$ cat src/rtl/imem_pkg.sv
// rtl/imem_pkg.sv - shared types and constants for the instruction memory arbiter
package imem_pkg;

  localparam int IMEM_ADDR_W = 13;
  localparam int IMEM_DATA_W = 32;

  typedef enum logic {
    BOOT = 1'b0,
    RUN  = 1'b1
  } state_e;

  // Tags which requester owns the read data returning from the RAM next cycle.
  typedef enum logic [1:0] {
    OWN_NONE  = 2'd0,
    OWN_FETCH = 2'd1,
    OWN_DBG   = 2'd2
  } owner_e;

endpackage

$ cat src/rtl/imem_prio_sel.sv
// rtl/imem_prio_sel.sv - combinational fetch/debug grant select from state and starvation flag
module imem_prio_sel
  import imem_pkg::*;
(
  input  logic   en_i,
  input  state_e state_i,
  input  logic   fetch_req_i,
  input  logic   dbg_req_i,
  input  logic   starve_i,
  output logic   fetch_sel_o,
  output logic   dbg_sel_o
);

  always_comb begin
    fetch_sel_o = 1'b0;
    dbg_sel_o   = 1'b0;
    if (en_i) begin
      if (state_i == BOOT) begin
        dbg_sel_o = dbg_req_i;
      end else if (fetch_req_i && dbg_req_i) begin
        // Fetch wins contention until debug has lost STARVE_MAX cycles in a row.
        dbg_sel_o   = starve_i;
        fetch_sel_o = !starve_i;
      end else begin
        fetch_sel_o = fetch_req_i;
        dbg_sel_o   = dbg_req_i;
      end
    end
  end

endmodule

$ cat src/rtl/imem_arbiter.sv
// rtl/imem_arbiter.sv - BOOT/RUN sequencer sharing the single-port instruction RAM
// Optional IMEM_WP_EN: debug writes in RUN are suppressed and flagged on dbg_err.
module imem_arbiter
  import imem_pkg::*;
#(
  parameter int ADDR_W     = IMEM_ADDR_W,
  parameter int DATA_W     = IMEM_DATA_W,
  parameter int STARVE_MAX = 4
) (
  input  logic              clk,
  input  logic              rst_n,
  input  logic              fetch_req,
  input  logic [ADDR_W-1:0] fetch_addr,
  output logic              fetch_gnt,
  output logic              fetch_valid,
  output logic [DATA_W-1:0] fetch_data,
  input  logic              dbg_req,
  input  logic              dbg_we,
  input  logic [ADDR_W-1:0] dbg_addr,
  input  logic [DATA_W-1:0] dbg_wdata,
  output logic              dbg_gnt,
  output logic              dbg_valid,
  output logic [DATA_W-1:0] dbg_rdata,
  input  logic              boot_done,
  output logic              cpu_run,
  output logic              mem_en,
  output logic              mem_we,
  output logic [ADDR_W-1:0] mem_addr,
  output logic [DATA_W-1:0] mem_wdata,
  input  logic [DATA_W-1:0] mem_rdata
`ifdef IMEM_WP_EN
  ,
  output logic              dbg_err
`endif
);

  localparam logic [3:0] STARVE_LIM = 4'(STARVE_MAX);

  state_e            state_q, state_d;
  owner_e            owner_q, owner_d;
  logic [3:0]        cnt_q, cnt_d;
  logic [DATA_W-1:0] fetch_data_q, dbg_rdata_q;
  logic              wp_block;

  imem_prio_sel u_sel (
    .en_i        (rst_n),
    .state_i     (state_q),
    .fetch_req_i (fetch_req),
    .dbg_req_i   (dbg_req),
    .starve_i    (cnt_q == STARVE_LIM),
    .fetch_sel_o (fetch_gnt),
    .dbg_sel_o   (dbg_gnt)
  );

`ifdef IMEM_WP_EN
  logic err_q;
  assign wp_block = dbg_gnt && dbg_we && (state_q == RUN);
  assign dbg_err  = err_q && rst_n;
`else
  assign wp_block = 1'b0;
`endif

  always_comb begin
    mem_en    = (fetch_gnt || dbg_gnt) && !wp_block;
    mem_we    = dbg_gnt && dbg_we && !wp_block;
    mem_addr  = fetch_gnt ? fetch_addr : (dbg_gnt ? dbg_addr : '0);
    mem_wdata = (dbg_gnt && dbg_we) ? dbg_wdata : '0;
  end

  always_comb begin
    state_d = state_q;
    cnt_d   = '0;
    owner_d = OWN_NONE;
    if (state_q == BOOT && boot_done) begin
      state_d = RUN;
    end
    // Counter only grows while debug is actively losing to fetch.
    if (state_q == RUN && fetch_gnt && dbg_req) begin
      cnt_d = cnt_q + 4'd1;
    end
    if (fetch_gnt) begin
      owner_d = OWN_FETCH;
    end else if (dbg_gnt) begin
      owner_d = OWN_DBG;
    end
  end

  always_ff @(posedge clk) begin
    if (!rst_n) begin
      state_q      <= BOOT;
      owner_q      <= OWN_NONE;
      cnt_q        <= '0;
      fetch_data_q <= '0;
      dbg_rdata_q  <= '0;
    end else begin
      state_q <= state_d;
      owner_q <= owner_d;
      cnt_q   <= cnt_d;
      if (owner_q == OWN_FETCH) fetch_data_q <= mem_rdata;
      if (owner_q == OWN_DBG)   dbg_rdata_q  <= mem_rdata;
    end
  end

`ifdef IMEM_WP_EN
  always_ff @(posedge clk) begin
    if (!rst_n) err_q <= 1'b0;
    else        err_q <= wp_block;
  end
`endif

  // RAM data arrives the cycle after grant; present it live, then hold the captured copy.
  assign fetch_valid = rst_n && (owner_q == OWN_FETCH);
  assign dbg_valid   = rst_n && (owner_q == OWN_DBG);
  assign fetch_data  = fetch_valid ? mem_rdata : fetch_data_q;
  assign dbg_rdata   = dbg_valid ? mem_rdata : dbg_rdata_q;
  assign cpu_run     = (state_q == RUN);

endmodule

$ cat config.mk
export PLATFORM = ihp-sg13g2
export DESIGN_NAME = imem_arbiter
export DESIGN_NICKNAME = d
export VERILOG_FILES = /design/src/rtl/imem_pkg.sv /design/src/rtl/imem_prio_sel.sv /design/src/rtl/imem_arbiter.sv
export SDC_FILE = /design/constraint.sdc
export NUM_CORES = 1
export LEC_CHECK = 0
export BUFFER_PORTS_ARGS = -buffer_cell sg13g2_buf_2
export CORE_ASPECT_RATIO = 0.8
export CORE_UTILIZATION = 44
export DETAILED_ROUTE_END_ITERATION = 16
export PLACE_DENSITY = 0.79
export SKIP_LAST_GASP = 1
export SYNTH_ARGS = -nofsm -noshare
export SYNTH_HDL_FRONTEND = slang
export SYNTH_HIERARCHICAL = 1
export SYNTH_SLANG_ARGS = --single-unit
$ cat constraint.sdc
create_clock -name clk -period 1.2 [get_ports clk]
set_clock_uncertainty 0.15 [all_clocks]
set_input_delay 0.12 -clock clk [delete_from_list [all_inputs] [get_ports clk]]
set_output_delay 0.12 -clock clk [all_outputs]
set_load 0.02 [all_outputs]
-- Word-level counts from Yosys, hierarchy flattened
Cells that the tools add are included.
- register bits after elaboration: 71
- bits of input ports: 96
- output and inout bits: 116
- add/sub/neg operators: 1
- equal/unequal tests: 3
- multiplexer cells: 13
- bitwise logic cells: 2
- reductions and logical operators: 11
- operator list (kind ; count):
    32-bit two-way mux ; 3
    13-bit two-way mux ; 2
    1-bit logical AND ; 7
    1-bit two-way mux ; 7
    4-bit by 1-bit adder with 4-bit output, second input constant ; 1
    4-bit by 3-bit == test with 1-bit output, second input constant ; 1
    2-bit by 1-bit == test with 1-bit output, second input constant ; 1
    2-bit == test, second input constant ; 1
    2-bit two-way mux ; 1
    1-bit NOT ; 2
    2-bit AND reduction ; 1
    2-bit OR reduction ; 1
    1-bit zero test ; 1
    1-bit logical OR ; 1

-- Longest topological paths before layout
Gate-level depths: netlist of the first run.
- depth after elaboration: 8
- mapped depth: 9
- depth with buffers taken out: 7

-- By module
The synthesis of the first run kept the hierarchy.
- by module, submodules not included (module ; times used ; cells each ; area each (µm²)):
    imem_arbiter ; 1 ; 488 ; 7055.7
    imem_prio_sel ; 1 ; 4 ; 50.8

-- Worst setup path before layout of the first run
No wires, ideal clock.
- kind: reg-to-output
- from: reg cnt_q[0]
- to: out mem_wdata[22]
- arrival: 1303 ps
- required time: 930 ps
- path slack: -373 ps
- cell stages (with the launch flop): 8
- buffers on the path: 2
- path through: dfrbpq_1 -> nor4_1 -> nand3b_1 -> and3_1 -> and2_1 -> buf_1 -> buf_1 -> and2_1
- cells in the longest elaborated chain, start to end: 6
- ends and longest elaborated chain (item ; RTL line ; source):
    start, declared ; imem_arbiter.sv:41 ; logic [3:0] cnt_q, cnt_d;
    start signal, assigned ; imem_arbiter.sv:98 ; cnt_q <= cnt_d;
    4-bit by 3-bit == test with 1-bit output ; imem_arbiter.sv:50 ; .starve_i (cnt_q == STARVE_LIM),
    1-bit two-way mux ; imem_prio_sel.sv:20 ; end else if (fetch_req_i && dbg_req_i) begin
    1-bit two-way mux ; imem_prio_sel.sv:18 ; if (state_i == BOOT) begin
    1-bit two-way mux ; imem_prio_sel.sv:17 ; if (en_i) begin
    net dbg_gnt ; imem_arbiter.sv:21 ; output logic dbg_gnt,
    1-bit logical AND ; -- ;
    net mem_we ; imem_arbiter.sv:27 ; output logic mem_we,
    32-bit two-way mux ; imem_arbiter.sv:67 ; mem_wdata = (dbg_gnt && dbg_we) ? dbg_wdata : '0;
    end, declared ; imem_arbiter.sv:29 ; output logic [DATA_W-1:0] mem_wdata,
The timed path passes the listed nets, and every way through them passes these cells.

-- Final worst setup path of the first run
- from: reg cnt_q[3]
- to: out mem_wdata[14]
- cells in the longest elaborated chain, start to end: 6
- ends and longest elaborated chain (item ; RTL line):
    4-bit by 3-bit == test with 1-bit output ; imem_arbiter.sv:50
    1-bit two-way mux ; imem_prio_sel.sv:20
    1-bit two-way mux ; imem_prio_sel.sv:18
    1-bit two-way mux ; imem_prio_sel.sv:17
    1-bit logical AND ; imem_arbiter.sv:67
    32-bit two-way mux ; imem_arbiter.sv:67
No other way between the ends.

==> impl_summary.md, run 1 <==
Logic synthesis
The sequential element share of the synthesized area is 0.489. Of the post-synthesis cell area, the dominant cell type holds 0.489. The library cell occupying the most area in the post-synthesis netlist is dfrbpq_1. Ranked by instance count, the synthesized netlist is headed by 129 x o21ai_1, 71 x dfrbpq_1, 66 x nand3_1, 65 x nand2_1, 49 x inv_1.

The number of warnings issued by yosys is 4. Each instance of the synthesized netlist takes up on average 14.4 sq um. Counting distinct cell types in the post-synthesis netlist gives 23. The cell count after synthesis is 492. After synthesis the netlist holds a flip-flop and latch count of 71.

o21ai_1 is the most common cell in the netlist. The primary flip-flop cell chosen by synthesis mapping is dfrbpq_1. By area the synthesized netlist is led by dfrbpq_1 49%, o21ai_1 16%, nand3_1 8.4%, nand2_1 6.6%, and2_1 4.5%. The mapped cell area is 7110 sq um.

Worst setup path
The depth of the worst register-to-register path is 10. The kind of cell adding the most delay to the critical path is simple AND/OR/NAND/NOR gates. The critical path class is reg2out.

The sort of element at the start of the critical path is a register. By instance count, the cell type seen most on the critical path is and2_2. The critical path endpoint category is an output port. The capture point of the worst reg-to-reg path is cnt_q[0]. In this run the worst setup path begins at cnt_q[3]. The signal on the critical path passes through nor4_2 > nand3b_1 > and3_2 > and2_2 > buf_1 > and2_2 > buf_8. The data required time of the worst path is 0.93 ns. In this run the number of cells on the critical path is 7. For this design, the slowest cell found on the critical path is and2_2. The largest driver fanout on the critical path is 7. The arrival time at the worst endpoint is 1.42 ns. The number of buffers and inverters on the critical path is 2. Following the worst setup path forward leads to its endpoint at mem_wdata[14]. The slack of the worst reg-to-reg path is -0.19 ns. The startpoint identified for the worst register-to-register timing path is cnt_q[2]. For this run, the slowest stage of the critical path takes 0.20 ns.

Routing
After detailed routing, the average wire length per cell comes to 32.5 um. Once detail routing completed, the nets flagged for antenna violations numbered 0. The detailed-route DRC error count is 0. The first routing iteration left 571 violations.

For this run, the detailed router's first-pass iteration total came to 5. The via density per instance is 6.12. The routed via count is 5628.

The total wire length is 29900 um.

Final layout
Counting the fill cells in the layout gives 363. The finished layout holds 919 standard cells, fillers aside. The area taken by multi-input logic gates is 3020 sq um. Of the cells placed in the final design, the portion with a size suffix greater than 1 is 0.411. The utilization after layout is 0.916. The final standard cell area without fillers is 14200 sq um. The sequential cell area is 3490 sq um.

The repair_antennas step left the layout with diodes totalling 0. The net count of the finished layout is 1008. The area growth from synthesis to layout is 100%.

Power and ir drop
IR analysis of the VDD net gives a maximum drop of 0.0127 V. For this design the static power due to leakage is 295 nW. After layout, the design draws a total of 7.12 mW. Dividing total power by cell area gives a power density of 501 nW/um^2.

Timing
The setup TNS is -39.09 ns. Derived from the worst setup path, the maximum achievable clock frequency is 591 MHz. The final worst hold slack is 0.0975 ns. Measured against its own limit, the worst slew margin works out to 0.906. Setup repair after global routing could not meet its margin everywhere. Setup slack on the critical path of the routed design comes to -0.491 ns.

For the pin with the worst max-slew slack, the measured transition is 0.235 ns. The max-fanout violation count is 1. In the finished design, the share of the clock period the worst path needs comes to 1.41. The final hold violation count is 0. Setup violations remaining at the end of the flow were counted as 123. Counting I/O delays and the setup requirement, the final critical path takes 1.69 ns. The count of pins over their slew limit came to 0.

Place
The quantity of I/O buffers inserted on ports is 211. After detailed placement, the total cell area comes to 9950 sq um. Counting tap cells, the placed design contains a total of 811 instances. The worst setup slack before clock tree synthesis is -0.236 ns.

At the end of routability-driven placement, the weighted congestion stood at 0.553. The wire-length estimate of the detail-placed layout is 16400 um.

Global route
Entering global routing, the biggest net connects 17 pins. In the global route stage, overall resource usage came out at 0.133. The global-route congestion overflow total is 0.

The number of antenna violations at the first check in global routing is 0. The first global-routing pass estimated 39000 um of wire. The via count of the first global-routing pass came to 5142.

Hold path
The classification of the worst-slack hold path is in2reg. The worst hold path begins at rst_n.

Floorplanning
The die area is 26300 sq um. The design received a total of 0 well taps at floorplan. The vertical die dimension is 149 um. The placement row count is 29.

In this run the horizontal extent of the chip is 177 um. The top-level port count is 212. The core region is 15500 sq um. The effective utilization at floorplan is 0.458.

Run
The tool flagged a number of max-cap violations equal to 0.

Clock tree
The CTS tree is done. The clock latency on the worst-skew pair is 0.29 ns. In this run, CTS created clock tree buffers numbering 17. CTS saw 71 sinks.

The post-CTS clock slew at the launch and capture registers of the worst setup and hold paths is 0.03 ns. The root buffer cell is buf_8. The buffer levels on the longest clock path is 2. The depth of the CTS H-tree is 4.

Run status
The run finished, with violations left. The checks that failed: max-fanout violations, negative setup slack.
==> power by group <==
group	internal (mW)	switching [mW]
Combinational	0.488	0.436
Sequential	3.27	0.0216
Clock	2.01	0.888
==> cells in the final DEF (no fill, tap or decap), drive strengths merged <==
| cell type | netlist | layout |
|---|---|---|
| nand3b | 3 | 3 |
| xnor2 | 2 | 2 |
| nand3 | 66 | 66 |
| nand2 | 66 | 66 |
| and4 | 1 | 1 |
| dlygate4sd3 | 0 | 35 |
| dfrbpq | 71 | 71 |
| tiehi | 1 | 71 |
| o21ai | 129 | 129 |
| and3 | 1 | 1 |
| or2 | 1 | 1 |
| buf | 45 | 358 |
| a22oi | 13 | 13 |
| inv | 49 | 58 |
| nor2b | 1 | 1 |
| nand2b | 2 | 2 |
| nor4 | 1 | 1 |
| and2 | 35 | 35 |
| nor2 | 4 | 4 |
| xor2 | 1 | 1 |
==> logic make-up after synthesis <==
kind of cell	count (synthesis)	synth area share
simple gates	181	0.217
compound gates	142	0.185
buf+inv	94	0.102
flops	71	0.489
xor+xnor	3	0.00613
other cells	1	0.00102
==> worst min path at each step <==
stage                            to  slack [ns]  depth (start not counted)
floorplan                   cpu_run         0.1                          2
global placement    dbg_rdata_q[13]        0.13                          2
detailed placement  dbg_rdata_q[20]        0.13                          2
CTS                         cpu_run        0.05                          4
global route         dbg_rdata_q[7]         0.1                          4
finish               dbg_rdata_q[7]         0.1                          4
==> sequential cells by signal, indices dropped and copies added (netlist names) <==
register and count:
cpu_run 1, owner_q 2, cnt_q 4, fetch_data_q 32, dbg_rdata_q 32
==> final cells by class <==
type	count	area share
Timing Repair Buffer	376	0.428
Clock buffer	17	0.0527
Tie cell	71	0.0363
Multi-Input combinational cell	326	0.213
Clock inverter	9	0.00345
Inverter	49	0.0218
Sequential cell	71	0.245
==> repair_timing <==
action / 4_1_cts / 5_1_grt
setup buffers: 35 / 25
pin swaps: 30 / 34
hold buffers: 35 / 0
endpoints found under the setup margin: 120 / 140
endpoints found under the hold margin: 71 / 0
gates resized for setup: 184 / 58
==> per-layer routing <==
metal   GRT usage  part of all wire  routed length (um)
Metal5          0           0.00070                  21
Metal4     0.0120              0.10                2990
Metal3      0.163              0.33                9920
Metal2      0.387              0.57               17000
==> worst register-to-register path, stage delays in order (launching register included) <==
cell and delay [ns]:
dfrbpq_1 0.19, inv_2 0.04, nor4_2 0.04, buf_1 0.09, nand2_2 0.04, and4_2 0.22
buf_8 0.10, and2_1 0.12, nand3_1 0.10, buf_4 0.10, nor2_2 0.08
No activity file was read; power rests on OpenSTA's default activity.
==> run 2, diff against run 1 <==
Settings changed: CORE_ASPECT_RATIO 0.8 to unset, HOLD_SLACK_MARGIN set to 0.08.
==> run 2 against run 1 <==
  * The flow still finishes with violations (max-fanout violations, negative setup slack)
  * Worst hold slack better by 0.041 ns
  * Routed wire length up 0.85%
  * Design area down 0.89%
  * Combinational power up 0.9%
  * Critical endpoint is now mem_addr[0]
  * Flip-flop and latch count unchanged
  * Register-to-register slack worse by 0.07 ns
  * Sequential share of layout area up 0.21 points
  * Critical path depth up 2
==> impl_summary.md, run 2 (synthesized netlist as in run 1, its figures left out) <==
Final layout
The ratio of cells with drive above 1 in the final layout came to 0.420 (was 0.411). The sequential cell area was 3490 sq um (about the same). The area growth from synthesis to layout is 98.2% (was 100%). The number of nets in the layout is 1014 (was 1008).

Registers with the highest flip-flop counts: dbg_rdata_q x32, fetch_data_q x32, cnt_q x4 (unchanged). The final cell count without fillers is 931 (was 919). Leading cell types in the layout, fill and taps excluded: 174 x buf_2, 129 x o21ai_1, 100 x buf_8, 71 x tiehi, 67 x dfrbpq_1 (was 167 x buf_2, 129 x o21ai_1, 82 x buf_8, 71 x tiehi).

The utilization after layout is 0.891 (was 0.916). The most common library cell in the layout ignoring fill and taps was buf_2 (unchanged). The area taken by multi-input logic gates is 3020 sq um (about the same). The antenna diode count is 0 (unchanged). The filler cell count was 405 (was 363).

Worst setup path
The startpoint of the worst register-to-register path is cnt_q[2] (unchanged). The number of stages on the worst setup path is 9 (was 7). The largest stage delay on the critical path is 0.21 ns (was 0.20 ns).

The kind of cell adding the most delay to the critical path is simple AND/OR/NAND/NOR gates (unchanged). The data required time of the worst path was 0.93 ns (about the same). The worst-path cell with the longest stage delay is dfrbpq_2 (was and2_2). The depth of the worst register-to-register path was 9 (was 10). CP cell instances: inv_4 > nor4_2 > nand3b_1 > and3_2 > nor2b_2 > buf_2 > a22oi_1 > inv_2 > buf_8 (was nor4_2 > nand3b_1 > and3_2 > and2_2 > buf_1 > and2_2 > buf_8). The total buffers and inverters traversed by the critical path came to 4 (was 2). The critical path endpoint category was an output port (unchanged). The sort of element at the start of the critical path was a register (unchanged).

The arrival time at the worst endpoint is 1.57 ns (was 1.42 ns). The capture point of the worst reg-to-reg path is cnt_q[3] (was cnt_q[0]). The critical path class is reg2out (unchanged). The launching element of the worst setup path is cnt_q[2] (was cnt_q[3]). The worst setup path endpoint is mem_addr[0] (was mem_wdata[14]). The largest driver fanout on the critical path is 4 (was 7).

The slack of the worst reg-to-reg path is -0.26 ns (was -0.19 ns).

Clock tree
The clock latency on the worst-skew pair was 0.33 ns (was 0.29 ns). The depth of the CTS H-tree was 4 (unchanged). The post-CTS clock slew at the launch and capture registers of the worst setup and hold paths was 0.04 ns (was 0.03 ns).

The CTS tree is done (unchanged). The root buffer cell was buf_4 (was buf_8). The clock net sink count was 71 (unchanged). The buffer levels on the longest clock path was 2 (unchanged). The TritonCTS buffer count is 17 (unchanged).

Floorplanning
The effective utilization at floorplan was 0.450 (was 0.458). The core area is 15800 sq um (was 15500 sq um). The die area is 26300 sq um (about the same).

The horizontal die dimension is 162 um (was 177 um). The top-level port count is 212 (unchanged). The tap cell count is 0 (unchanged). The vertical die dimension is 162 um (was 149 um).

The placement row count is 33 (was 29).

Global route
The Metal4 demand-to-capacity share in global routing is 0.00949 (was 0.0120). The via count of the first global-routing pass is 5082 (was 5142). The maximum number of pins on one net before global-route repair was 17 (unchanged). The most heavily used metal layer in global routing is Metal2 (unchanged). The global-route congestion overflow total is 0 (unchanged). The first-pass GRT wire length was 38200 um (was 39000 um).

The Metal2 usage in global routing is 0.385 (was 0.387). The total global-route track usage came to 0.129 (was 0.133). The global-route Metal3 utilization is 0.151 (was 0.163). The number of antenna violations at the first check in global routing is 0 (unchanged).

Routing
The total length of routed Metal3 wires is 9870 um (was 9920 um). The average detailed-routed wire length per instance is 32.4 um (was 32.5 um). The via density per instance is 6.07 (was 6.12).

The routed via count is 5655 (was 5628). The iteration-0 DRC count of the detailed router is 608 (was 571). The Metal4 layer wire length in the routed design came to 3010 um (was 2990 um). The number of optimization iterations in the first detailed-route pass is 4 (was 5).

The total wire length is 30200 um (was 29900 um). The count of antenna-violating nets left after detailed routing is 0 (unchanged). The detailed-route DRC error count was 0 (unchanged). The routed length on Metal2 is 17300 um (was 17000 um).

Power and ir drop
The total power per unit cell area is 430 nW/um^2 (was 501 nW/um^2). The peak ir drop on the vdd network is 0.00939 V (was 0.0127 V). The leakage power figure is 312 nW (was 295 nW).

Run
The max-cap check violation count is 0 (unchanged).

Timing
The setup violation total in the final timing report is 122 (was 123). The final worst-path setup slack was -0.638 ns (was -0.491 ns). The final hold violation count is 0 (unchanged). The max-fanout violation count was 1 (unchanged). The setup TNS came to -50.00 ns (was -39.09 ns). The transition time at the pin with the least slew margin is 0.210 ns (was 0.235 ns). The fmax was 544 MHz (was 591 MHz).

The final cycle utilization of the critical path is 1.53 (was 1.41). Setup repair after global routing missed its margin: true (unchanged). The count of pins over their slew limit is 0 (unchanged).

The final worst hold slack is 0.138 ns (was 0.0975 ns). The headroom to the max-slew limit is 0.916 (was 0.906). The clock period minus worst slack is 1.84 ns (was 1.69 ns).

Place
The quantity of I/O buffers inserted on ports is 211 (unchanged). The weighted congestion reported at the end of routability-driven placement is 0.619 (was 0.553). The placed wire-length estimate after detailed placement was 16300 um (was 16400 um).

The worst setup slack before clock tree synthesis is -0.178 ns (was -0.236 ns). The post-placement cell count is 832 (was 811).

Run status
Failing checks: max-fanout violations, negative setup slack (unchanged). Outcome: finished with violations (unchanged).

Hold path
The classification of the worst-slack hold path is reg2reg (was in2reg).
## run 2: changes by cell type in the layout (fill, tap and decap cells not counted), sizes merged
cell,previous run,this run
buf,358,370
dlygate4sd2,0,1
dlygate4sd3,35,34
## run 2: power breakdown
group	internal [mW]	switching [mW]	total (mW)
registers	3.27	0.0221	3.29
logic	0.495	0.437	0.932
clock network	1.08	0.748	1.83
## run 2: timing repair
| item | 4_1_cts | 5_1_grt |
|---|---|---|
| hold buffers | 35 | 0 |
| hold endpoints to repair | 69 | 0 |
| setup buffers | 26 | 15 |
| pin swaps | 30 | 38 |
| resized for setup | 141 | 90 |
| endpoints found under the setup margin | 120 | 167 |
## run 2: layout make-up
cell class | instances | share of cell area
Clock buffer | 23 | 0.0309
Clock inverter | 9 | 0.00348
Inverter | 49 | 0.0218
Multi-Input combinational cell | 326 | 0.214
Sequential cell | 71 | 0.247
Tie cell | 71 | 0.0366
Timing Repair Buffer | 382 | 0.445
## run 2: routing by layer
metal,vias to the layer above,share of wire
Metal5,-,0
Metal4,0,0.10
Metal3,403,0.33
Metal2,2748,0.57
Metal1,2504,-
## run 2: how the worst min path moves through the flow
stage / start / to / slack, ns / depth (start not counted)
3_3_place_gp: dbg_rdata_q[7] / dbg_rdata_q[7] / 0.13 / 2
5_1_grt: fetch_req / owner_q[0] / 0.15 / 5
4_1_cts: fetch_req / owner_q[0] / 0.09 / 5
6_report: dbg_rdata_q[18] / dbg_rdata_q[18] / 0.14 / 2
2_1_floorplan: boot_done / cpu_run / 0.1 / 2
3_5_place_dp: dbg_rdata_q[10] / dbg_rdata_q[10] / 0.13 / 2
## run 2: worst reg2reg max path: cells and delay by family (launching register included)
kind	cells	stage delay [ns]
flip-flops	1	0.20
buffers and inverters	3	0.23
AND/OR/NAND/NOR	6	0.72
## run 2: stage by stage
stage / total power [mW] / area (sq um)
2_1_floorplan: 3.61 / 7830
3_3_place_gp: 3.87 / 10200
3_5_place_dp: 3.89 / 10300
4_1_cts: 5.90 / 13100
5_1_grt: 6.22 / 14100
6_report: 6.05 / 14100
